File: config.mk
export PLATFORM = ihp-sg13g2
export DESIGN_NAME = gpio_reg_arbiter
export DESIGN_NICKNAME = d
export VERILOG_FILES = /design/src/rtl/gpio_reg_arbiter.sv
export SDC_FILE = /design/constraint.sdc
export NUM_CORES = 1
export LEC_CHECK = 0
export ABC_AREA = 1
export ABC_CLOCK_PERIOD_IN_PS = 1500
export BUFFER_PORTS_ARGS = -buffer_cell sg13g2_buf_2
export CAP_MARGIN = 20
export CORE_MARGIN = 35
export CORE_UTILIZATION = 45
export DETAILED_ROUTE_END_ITERATION = 10
export GPL_TIMING_DRIVEN = 1
export PLACE_DENSITY_LB_ADDON = 0.12
export SYNTH_ARGS = -nofsm -noshare
export SYNTH_HDL_FRONTEND = slang
export SYNTH_SLANG_ARGS = --single-unit
File: constraint.sdc
create_clock -name PCLK -period 1.5 [get_ports PCLK]
set_input_delay 0.3 -clock PCLK [delete_from_list [all_inputs] [get_ports PCLK]]
set_output_delay 0.3 -clock PCLK [all_outputs]
set_load 0.1 [all_outputs]
File: src/rtl/gpio_reg_arbiter.sv
// Two-requester round-robin arbiter for the GPIO register-file port.
// The winning command is latched and held on the port until gpio_ready or timeout, then acked for one cycle.
module gpio_reg_arbiter #(
    parameter int DATA_WIDTH = 32,
    parameter int ADDR_WIDTH = 32,
    parameter int TIMEOUT    = 16
) (
    input  logic                    PCLK,
    input  logic                    PRESETn,
    input  logic [1:0]              req,
    input  logic [1:0]              req_wr,
    input  logic [ADDR_WIDTH-1:0]   req_addr0,
    input  logic [ADDR_WIDTH-1:0]   req_addr1,
    input  logic [DATA_WIDTH-1:0]   req_wdata0,
    input  logic [DATA_WIDTH-1:0]   req_wdata1,
    input  logic [DATA_WIDTH/8-1:0] req_strb0,
    input  logic [DATA_WIDTH/8-1:0] req_strb1,
    output logic [1:0]              ack,
    output logic [DATA_WIDTH-1:0]   rsp_rdata,
    output logic                    rsp_error,
    output logic                    gpio_wr_en,
    output logic                    gpio_rd_en,
    output logic [ADDR_WIDTH-1:0]   gpio_reg_addr,
    output logic [DATA_WIDTH-1:0]   gpio_wdata,
    output logic [DATA_WIDTH/8-1:0] gpio_strb,
    input  logic [DATA_WIDTH-1:0]   gpio_rdata,
    input  logic                    gpio_ready,
    input  logic                    gpio_error,
    output logic                    busy
);

    typedef enum logic [1:0] {
        IDLE   = 2'd0,
        ACCESS = 2'd1,
        DONE   = 2'd2
    } state_t;

    localparam logic [7:0] CNT_LAST = 8'(TIMEOUT - 1);

    state_t     state;
    state_t     state_nxt;
    logic       rr_ptr;
    logic       grant_q;
    logic       wr_q;
    logic       win;
    logic [7:0] cnt;

    always_comb begin
        // NOTE: every always_comb output gets a default first so no path leaves it unassigned (no latch).
        state_nxt = state;
        win       = rr_ptr;
        case (req)
            2'b01:   win = 1'b0;
            2'b10:   win = 1'b1;
            default: win = rr_ptr;
        endcase

        case (state)
            IDLE:    if (|req) state_nxt = ACCESS;
            ACCESS:  if (gpio_ready || cnt == CNT_LAST) state_nxt = DONE;
            DONE:    state_nxt = IDLE;
            default: state_nxt = IDLE;
        endcase
    end

    always_ff @(posedge PCLK) begin
        // NOTE: reset is sampled on the clock edge here, so it must sit inside the clocked branch, not the sensitivity list.
        if (!PRESETn) begin
            state         <= IDLE;
            rr_ptr        <= 1'b0;
            grant_q       <= 1'b0;
            wr_q          <= 1'b0;
            cnt           <= '0;
            rsp_rdata     <= '0;
            rsp_error     <= 1'b0;
            gpio_reg_addr <= '0;
            gpio_wdata    <= '0;
            gpio_strb     <= '0;
        end else begin
            // NOTE: state registers use non-blocking assignment so every flop sees pre-edge values.
            state <= state_nxt;
            case (state)
                IDLE: begin
                    if (|req) begin
                        grant_q       <= win;
                        wr_q          <= req_wr[win];
                        gpio_reg_addr <= win ? req_addr1  : req_addr0;
                        gpio_wdata    <= win ? req_wdata1 : req_wdata0;
                        gpio_strb     <= win ? req_strb1  : req_strb0;
                        cnt           <= '0;
                    end
                end
                ACCESS: begin
                    // gpio_ready takes priority over a timeout landing in the same cycle
                    if (gpio_ready) begin
                        rsp_rdata <= wr_q ? '0 : gpio_rdata;
                        rsp_error <= gpio_error;
                    end else if (cnt == CNT_LAST) begin
                        rsp_rdata <= '0;
                        rsp_error <= 1'b1;
                    end else begin
                        cnt <= cnt + 8'd1;
                    end
                end
                DONE:    rr_ptr <= ~grant_q;
                default: ;
            endcase
        end
    end

    // Strobes and ack decode only from registered state, keeping them glitch-free
    assign gpio_wr_en = (state == ACCESS) &&  wr_q;
    assign gpio_rd_en = (state == ACCESS) && !wr_q;
    assign ack        = (state == DONE) ? (grant_q ? 2'b10 : 2'b01) : 2'b00;
    assign busy       = (state != IDLE);

endmodule

==> impl_results.md, run 1 <==
- Post-route DRC: 0
- Failing checks: fanout limit
- # rows: 38
- RSZ-0062 raised after global routing: no
- CTS tree: built
- Main combinational cell family by area after synthesis: simple AND/OR/NAND/NOR gates
- # Taps: 0
- PortBufs: 281
- Least-Margin Pin Slew: between 0.2 and 0.25 ns
- Max-fanout violation count: 1
- CTS Sinks: 114
- Logic pwr share: between 10% and 20%
- Worst r2r src: state[1]
- Worst-case clock buffer depth: 3
- CTS Hold Bufs: 0
- DP Worst Slack: around 0.13 ns
- Core region area: 21440 um2
- Final WS setup: between 0.1 and 0.15 ns
- Max-slew violation count: 0
- Via/cell ratio: between 4 and 5
- Internal: 7.967 mW
- Final hold vios: 0
- Antenna cells: 0
- Largest net degree at the start of global routing: 17
- Iter 0 DRT Violations: 291
- Leakage: slightly below 500 nW
- Status: complete, but fails checks
- YS warnings: 1
- Post-Syn Instances: ~690
- Worst Hold End: rsp_rdata[13]
- I/O Pins: 282
- Placed insts: ~1100
- Htree depth: 5
- Dpl cell area: roughly 14000 um2
- WP data arrival: approximately 1.1 ns
- Via count: 5769
- CTS root buf: buf_8
- Initial antenna violation count: 0
- Die height: roughly 220 um
- Syn_area_per_cell: 14.73 um2
- TNS Setup: 0 ns
- Setup violators final: 0
- Skew final: 0.005173 ns
- Setup bufs post-CTS: 0
- Clock power share: between 40% and 50%
- Share of layout cells above drive strength 1: about 30%
- Sequential share of power: a little over two fifths
- Post-CTS sizing: 4
- Critical R2R Capture: gpio_reg_addr[3]
- Synth Register Bits: 114
- Routed wire per std cell: around 27 um
- Antenna Violating Nets Remaining: 0
- GRT Util Overall: 8.464%
- Crit path kind: flip-flop to output port
- Simple-gate share of the synthesized area: between 20% and 30%
- VDD IR max: around 0.012 V
- Switching Power: 2.483 mW
- Compound-Gate Fraction of Synth Area: 16.27%
- First-pass GRT wire length: approximately 44000 um
- Sw frac: a little under a quarter
- Min-Delay Path Class: primary input to flip-flop
- Xor/xnor share of the synthesized area: 0%
- # fillers: 1087
- Width of the die: around 220 um
- GRT overflow: 0
- Fin util: around 72%
- R2R depth: 9
- R2r setup slk: around 0.26 ns
- Worst-path clk slew: about 0.020 ns
- Max-slew headroom: around nine tenths
- Achievable Freq: between 700 and 800 MHz
- Power density over cell area: slightly below 700 nW/um2
- Post-synthesis mux area share: 0%
- Area grow syn2layout: 52.36%
- Seq/Total Area, Yosys: between 50% and 60%
- Final min period: roughly 1.4 ns
- CP endpoint kind: output port
- Final WL: around 32000 um
- WHS Path Cells: 3
- Cell area after synthesis: a little over 10000 um2
- Seq. cell area: about 5600 um2
- Max Fanout on Critical Path: 7
- WHS: around 0.12 ns
- Initial Util: 47.06%
- Die ar.: 48290 um2
- Total power: approximately 10 mW
- Tcrit/Tclk final: between 90% and 100%
- Area of the multi-input gates: roughly 3700 um2
- Vias in the first global route: between 5000 and 6000
- Worst Path Required: 1.20 ns
- Final HPWL DP: between 20000 and 30000 um
- Design area: about 15000 um2
- Synth cell types: 18
- Max Cap Viol: 0
- Synth Flop Type: dfrbpq_1
- CP Launch Type: flip-flop
- CTS buffer count: 49
- Layout Cells excl Fill: ~1200
- Final Wtd Congestion: slightly above 0.6
- Clk Latency, worst-skew pair: approximately 0.36 ns
- Min-delay src: gpio_rdata[13]
- Fin nets: 1339
- Router iterations before antenna repair: 4
==> Yosys cell counts, types with 2 or more instances <==
cell	count	area share, %
nand2_2	4	0.43
buf_4	5	0.72
inv_1	77	4.2
a21oi_1	7	0.63
nor2b_1	2	0.18
dfrbpq_1	114	55
buf_2	12	1.1
nor2_1	62	4.5
nor3_1	9	0.81
nand2_1	148	11
buf_1	29	2.1
nand3_1	37	3.3
o21ai_1	174	16
==> registers in the layout, summed over array words and instances, names as in the netlist <==
| register | count |
|---|---|
| gpio_reg_addr | 32 |
| gpio_wdata | 32 |
| rsp_rdata | 32 |
| cnt | 8 |
| gpio_strb | 4 |
| state | 2 |
| grant_q | 1 |
| rr_ptr | 1 |
| rsp_error | 1 |
| wr_q | 1 |
==> area by class of cell <==
cell class / count / area share (%)
clock buffer: 49 / 9.783
clock inverter: 14 / 0.4956
inverter: 78 / 2.785
multi-input combinational: 446 / 23.97
sequential: 114 / 36.32
tie: 114 / 5.381
timing repair buffer: 360 / 21.27
==> worst max-delay path: stages, from the launching register on <==
cell,delay [ns]
dfrbpq_1,0.21
inv_1,0.07
nor2_2,0.11
inv_2,0.09
nor2_1,0.07
buf_4,0.18
==> per-layer routing <==
metal / vias up / share of wire [%] / global-route usage [%] / wire [um]
Metal1: 3153 / - / - / -
Metal2: 2536 / 51 / 20.02 / 15970
Metal3: 80 / 47 / 14.37 / 14950
Metal4: 0 / 2.2 / 0 / 696
Metal5: - / 0 / 0 / 0
==> power by group through the flow <==
stage	registers (mW)	clock network [mW]	logic (mW)
2_1_floorplan	5.15	0	0.394
3_3_place_gp	4.48	0	1.56
3_5_place_dp	4.49	0	1.56
4_1_cts	4.46	4.46	1.57
5_1_grt	4.48	4.61	1.67
6_report	4.46	4.42	1.57
==> worst max path at each step <==
| stage | start | end | slack, ns | depth (start not counted) |
|---|---|---|---|---|
| after floorplan | state[1] | ack[1] | 0.02 | 2 |
| after global placement | req[1] | gpio_wdata[8] | 0.15 | 8 |
| after detailed placement | req[1] | gpio_wdata[30] | 0.13 | 8 |
| after CTS | state[0] | gpio_rd_en | 0.08 | 5 |
| after global routing | state[0] | gpio_rd_en | 0.002 | 5 |
| final | state[0] | gpio_wr_en | 0.10 | 5 |
==> cell usage in the layout, fill, tap and decap left out <==
cell and instances:
nand3_1 37, buf_8 41, nor2_2 1, o21ai_1 174
inv_2 2, nand2_1 148, nand2b_1 1, a21oi_1 7
nor3_2 1, nand4_1 1, nor2_1 61, nor3_1 9
buf_4 1, tiehi 114, nand2_2 4, buf_16 16
dfrbpq_1 114, buf_2 286, inv_1 90, nor2b_1 2
buf_1 65
==> cells by family after synthesis <==
kind of cell    count (synthesis)
compound gates                181
simple gates                  265
flops                         114
buf+inv                       124
other cells                     1
Power figures use the tool's default switching activity.
==> run 2: changes to the inputs <==
Settings changed: CELL_PAD_IN_SITES_DETAIL_PLACEMENT from default to 0, CELL_PAD_IN_SITES_GLOBAL_PLACEMENT from default to 1, CORE_UTILIZATION 45 to 39.
==> run 2 against run 1 <==
Register-to-register slack worse by 0.06 ns. Global-route usage is 0.69 points lower. Clock-buffer cell count stayed put. Routed wire length is 1.0% higher. Sequential cell count stayed put. The run still ends with fanout limit unresolved. Critical path depth stayed put.
==> impl_results.md, run 2 (synthesis results as in run 1) <==
- Final min period: 1.380 ns (-0.01736 ns)
- CP endpoint kind: output port
- Skew final: 0.005308 ns (+0.0001353 ns)
- Final HPWL DP: 26730 um (+0.36%)
- Failing checks: fanout limit
- Final Wtd Congestion: 0.6007 (-0.73%)
- Fin util: 61.42% (-10 points)
- First-pass GRT wire length: 45470 um (+2.4%)
- Max Cap Viol: 0 (unchanged)
- Power density over cell area: 682.2 nW/um2 (+0.36%)
- Fin nets: 1334 (-0.37%)
- Clk Latency, worst-skew pair: 0.37 ns (about the same)
- Die height: 230.9 um (+5.1%)
- CTS Hold Bufs: 0 (unchanged)
- Max Fanout on Critical Path: 4 (-3)
- Worst-case clock buffer depth: 3 (unchanged)
- Largest regs: gpio_reg_addr (32), gpio_wdata (32), rsp_rdata (32)
- # Taps: 0 (unchanged)
- TNS Setup: 0 ns (unchanged)
- Iter 0 DRT Violations: 174 (-40%)
- Final hold vios: 0 (unchanged)
- Tcrit/Tclk final: 91.99% (-1.2 points)
- Most frequent cells in the layout: buf_2, o21ai_1, nand2_1, dfrbpq_1, tiehi
- VDD IR max: 0.006758 V (-44%)
- Least-Margin Pin Slew: 0.2574 ns (+0.01167 ns)
- Initial antenna violation count: 0 (unchanged)
- Antenna cells: 0 (unchanged)
- WP data arrival: 1.08 ns (-0.02 ns)
- Vias in the first global route: 5952 (+0.15%)
- Width of the die: 230.9 um (+5.1%)
- Core region area: 24920 um2 (+16%)
- Die ar.: 53300 um2 (+10%)
- Initial Util: 40.50% (-6.6 points)
- CTS buffer count: 49 (unchanged)
- Antenna Violating Nets Remaining: 0 (unchanged)
- Htree depth: 5 (unchanged)
- Max-slew violation count: 0 (unchanged)
- CTS tree: built
- RSZ-0062 raised after global routing: no
- Via count: 5660 (-1.9%)
- Crit path kind: flip-flop to output port
- GRT Util Overall: 7.771% (-0.69 points)
- Worst-path clk slew: 0.02 ns (about the same)
- # rows: 41 (+7.9%)
- Setup violators final: 0 (unchanged)
- Max-fanout violation count: 1 (unchanged)
- Worst Path Required: 1.20 ns (about the same)
- Achievable Freq: 724.7 MHz (+1.3%)
- CP Launch Type: flip-flop
- Status: complete, but fails checks
- Routed wire per std cell: 27.31 um (+1.5%)
- Post-route DRC: 0 (unchanged)
- CTS root buf: buf_8
- Area grow syn2layout: 51.67%
- PortBufs: 281 (unchanged)
- CTS Sinks: 114 (unchanged)
- GRT overflow: 0 (unchanged)
- Via/cell ratio: 4.838 (-1.5%)
- Share of layout cells above drive strength 1: 30.34% (+0.38 points)
- Router iterations before antenna repair: 4 (unchanged)
- Max-slew headroom: 89.74% (-0.47 points)
- I/O Pins: 282 (unchanged)
- Final WL: 31950 um (+1.0%)
- Largest net degree at the start of global routing: 17 (unchanged)
- Leakage: 694.9 nW (+45%)
- Most common cell after layout, fill and taps aside: buf_2
- Min-Delay Path Class: primary input to flip-flop
[run 2: changes by cell type in the layout (fill, tap and decap cells not counted)]
cell	change
inv_1	+1
buf_8	-3
buf_4	+1
buf_1	-9
inv_2	-1
buf_2	+6
[run 2: through the flow]
stage	hold WS, ns	setup WS [ns]	power [mW]	cells	area [um2]
after floorplan	0.2701	0.01989	5.545	798	10910
final	0.1151	0.1201	10.44	1170	15310
after CTS	0.09165	0.06778	10.50	1170	15300
after global placement	0.2776	0.1724	6.042	1107	13700
after detailed placement	0.2801	0.1639	6.044	1107	13700
after global routing	0.09142	0.0003996	10.80	1170	15310
[run 2: power breakdown]
group | total, mW | switching [mW] | internal [mW]
combinational | 1.55 | 1.17 | 0.387
clock | 4.43 | 1.25 | 3.18
sequential | 4.46 | 0.0688 | 4.39
[run 2: worst paths after layout]
kind                  startpoint  slack (ns)              to  cells after the start
hold reg to reg   gpio_wdata[15]        0.29  gpio_wdata[15]                      2
setup / recovery        state[0]        0.12      gpio_wr_en                      5
setup reg to reg          cnt[0]        0.20    rsp_rdata[6]                      9
hold / removal    gpio_rdata[30]        0.12   rsp_rdata[30]                      3
[run 2: what timing repair did]
| action | 4_1_cts | 5_1_grt |
|---|---|---|
| gates resized for setup | 3 | 2 |
| gates cloned | 0 | 0 |
| setup buffers | 0 | 0 |
| endpoints found under the setup margin | 2 | 2 |
[run 2: cell type report]
class | count | area (um2)
multi-input cells | 446 | 3685
clock inverters | 14 | 76.20
clock buffers | 49 | 1504
fillers | 1398 | 9615
repair buffers | 355 | 3202
flip-flops and latches | 114 | 5585
tie cells | 114 | 827.4
inverters | 78 | 426.4
[run 2: per-layer routing]
metal / wire length [um] / up-vias / global-route usage (%)
Metal5: 0 / - / 0
Metal4: 838 / 0 / 0
Metal3: 15740 / 71 / 14.00
Metal2: 15380 / 2443 / 17.38
Metal1: - / 3146 / -
[run 2: worst max-delay path: stages (launching register included)]
cell and delay [ns]:
dfrbpq_1 0.20, inv_1 0.06, nor2_2 0.11, inv_1 0.09, nor2_1 0.07, buf_4 0.18
==> run 3: changes to the inputs <==
--- a/config.mk
+++ b/config.mk
@@ -10,7 +10,6 @@
 export BUFFER_PORTS_ARGS = -buffer_cell sg13g2_buf_2
-export CAP_MARGIN = 20
-export CELL_PAD_IN_SITES_DETAIL_PLACEMENT = 0
-export CELL_PAD_IN_SITES_GLOBAL_PLACEMENT = 1
+export CELL_PAD_IN_SITES_DETAIL_PLACEMENT = 2
+export CELL_PAD_IN_SITES_GLOBAL_PLACEMENT = 2
 export CORE_MARGIN = 35
-export CORE_UTILIZATION = 39
+export CORE_UTILIZATION = 31
 export DETAILED_ROUTE_END_ITERATION = 10
==> constraint.sdc (replaced) <==
create_clock -name PCLK -period 1.5 [get_ports PCLK]
set_input_delay 0.075 -clock PCLK [delete_from_list [all_inputs] [get_ports PCLK]]
set_output_delay 0.075 -clock PCLK [all_outputs]
set_load 0.1 [all_outputs]
==> run 3 against run 2 <==
The flow finishes with violations (hold timing, fanout limit). Combinational power rose by 30%. Register-to-register slack got worse by 0.17 ns. Sequential share of layout area fell by 5.6 points. Critical path depth rose by 4. Hold slack got worse by 0.12 ns. Critical path type is now flip-flop to flip-flop.
==> impl_results.md, run 3 (synthesis results as in run 1) <==
- Status: complete, but fails checks
- Failing checks: hold timing, fanout limit
- Sw frac: 26.38% (+2.6 points)
- Routed wire per std cell: 40.52 um (+48%)
- Die height: 250.4 um (+8.5%)
- CTS Sinks: 114 (unchanged)
- Most common cell after layout, fill and taps aside: buf_2
- Width of the die: 250.4 um (+8.5%)
- I/O Pins: 282 (unchanged)
- Largest net degree at the start of global routing: 17 (unchanged)
- Router iterations before antenna repair: 5 (+1)
- Iter 0 DRT Violations: 498 (+190%)
- Logic pwr share: 18.1% (+3.2 points)
- Antenna cells: 0 (unchanged)
- Largest regs: gpio_reg_addr (32), gpio_wdata (32), rsp_rdata (32)
- GRT Util Overall: 10.61% (+2.8 points)
- Final hold vios: 1 (+1)
- # fillers: 1936 (+38%)
- Power density over cell area: 617.0 nW/um2 (-9.6%)
- Worst-case clock buffer depth: 3 (unchanged)
- Final HPWL DP: 31200 um (+17%)
- Post-route DRC: 0 (unchanged)
- Htree depth: 5 (unchanged)
- Antenna Violating Nets Remaining: 0 (unchanged)
- Clk Latency, worst-skew pair: 0.38 ns (about the same)
- Least-Margin Pin Slew: 0.2587 ns (+0.001371 ns)
- PortBufs: 281 (unchanged)
- Area grow syn2layout: 79.09%
- Max Cap Viol: 0 (unchanged)
- Sequential share of power: 40.2% (-2.5 points)
- Max-fanout violation count: 1 (unchanged)
- Metal4 WL: 2775 um (+230%)
- Fin nets: 1500 (+12%)
- Placed insts: 1106 (-0.090%)
- Die ar.: 62710 um2 (+18%)
- Core region area: 31300 um2 (+26%)
- Min-Delay Path Class: primary input to flip-flop
- GRT overflow: 0 (unchanged)
- Share of layout cells above drive strength 1: 28.14% (-2.2 points)
- Max Fanout on Critical Path: 8 (+4)
- CP Launch Type: flip-flop
- Layout Cells excl Fill: 1336 (+14%)
- First-pass GRT wire length: 71760 um (+58%)
- CTS tree: built
- Achievable Freq: 681.2 MHz (-6.0%)
- Tcrit/Tclk final: 97.86% (+5.9 points)
- Leakage: 963.8 nW (+39%)
- Final min period: 1.468 ns (+0.08804 ns)
- Initial antenna violation count: 0 (unchanged)
- Internal: 8.209 mW (+3.1%)
- Switching Power: 2.942 mW (+18%)
- Metal2 Wirelength: 31060 um (+100%)
- WP data arrival: 1.72 ns (+0.64 ns)
- Skew final: 0.01490 ns (+0.009592 ns)
- WL Metal3: 20310 um (+29%)
- Max-slew headroom: 89.68% (about the same)
- Vias in the first global route: 8017 (+35%)
- Worst Path Required: 1.75 ns (+0.55 ns)
- Max-slew violation count: 0 (unchanged)
- Total power: 11.15 mW (+6.8%)
- Final WL: 54140 um (+69%)
- Initial Util: 32.24% (-8.3 points)
- # Taps: 0 (unchanged)
- Final Wtd Congestion: 0.5876 (-2.2%)
- Worst-path clk slew: 0.03 ns (about the same)
- CP endpoint kind: flip-flop
- # rows: 46 (+12%)
- Via/cell ratio: 5.698 (+18%)
- CTS root buf: buf_8
- VDD IR max: 0.01642 V (+140%)
- CTS buffer count: 49 (unchanged)
- Crit path kind: flip-flop to flip-flop
- Via count: 7612 (+34%)
- Setup violators final: 0 (unchanged)
- WHS: -0.003450 ns (-0.1185 ns)
- Most frequent cells in the layout: buf_2, o21ai_1, dlygate4sd3_1, nand2_1, tiehi
- Clock power share: 41.7% (-0.7 points)
[run 3: cell count changes in the layout (fill, tap and decap cells not counted), moves of 2 or more]
cell and delta:
dfrbpq_2 +3, dfrbpq_1 -3, buf_4 +6, buf_2 +5, nand2_1 -2, nor2_2 +3, dlygate4sd3_1 +161, nand2_2 +2
buf_1 -8, nor2_1 -3
[run 3: final cells by class]
cell class	instances	area, um2	area share (%)
multi-input cells	446	3703	20.49
repair buffers	521	5944	32.89
tie cells	114	827.4	4.578
clock buffers	49	1504	8.322
flip-flops and latches	114	5590	30.93
clock inverters	14	76.20	0.4216
inverters	78	428.2	2.369
[run 3: routing by layer]
layer	global-route usage (%)	share of wire, %	up-vias
Metal5	0	0	-
Metal4	0.8464	5.1	0
Metal3	14.11	38	250
Metal2	29.16	57	3886
Metal1	-	-	3476
[run 3: path summary, 6_finish.rpt]
check,start,end,slack [ns],cells after the start
hold / removal,req_addr1[11],gpio_reg_addr[11],-0.003,5
hold reg to reg,rsp_rdata[16],rsp_rdata[16],0.29,2
setup / recovery,rr_ptr,gpio_wdata[19],0.03,9
setup reg to reg,rr_ptr,gpio_wdata[19],0.03,9
[run 3: stage by stage]
| stage | utilization (%) | instance area (um2) | setup WS [ns] | TNS, ns |
|---|---|---|---|---|
| 6_report | 57.74 | 18070 | 0.03204 | 0 |
| 2_1_floorplan | - | 10910 | 0.03423 | 0 |
| 4_1_cts | 57.76 | 18080 | 0.03292 | 0 |
| 3_3_place_gp | 43.87 | 13730 | 0.2669 | 0 |
| 3_5_place_dp | 43.90 | 13740 | 0.2244 | 0 |
| 5_1_grt | 57.74 | 18070 | -0.04763 | -0.2571 |
[run 3: critical path, stage by stage (launching register included)]
cell and delay (ns):
dfrbpq_1 0.19, inv_1 0.07, o21ai_1 0.15, nand2_2 0.10, inv_1 0.09, buf_8 0.12
buf_4 0.12, nor2_1 0.04, o21ai_1 0.09, dlygate4sd3_1 0.38
[run 3: power groups by stage]
stage               combinational (mW)  clock (mW)  sequential [mW]
detailed placement                1.60           0             4.49
finish                            2.01        4.65             4.48
global placement                  1.58           0             4.48
floorplan                        0.394           0             5.15
CTS                               1.90        4.51             4.46
global route                      2.12        4.83             4.49
[run 3: timing repair]
item	in CTS	in global routing
endpoints found under the hold margin	101	0
setup buffers	0	5
resized for setup	0	24
setup endpoints to repair	0	19
hold buffers	169	0
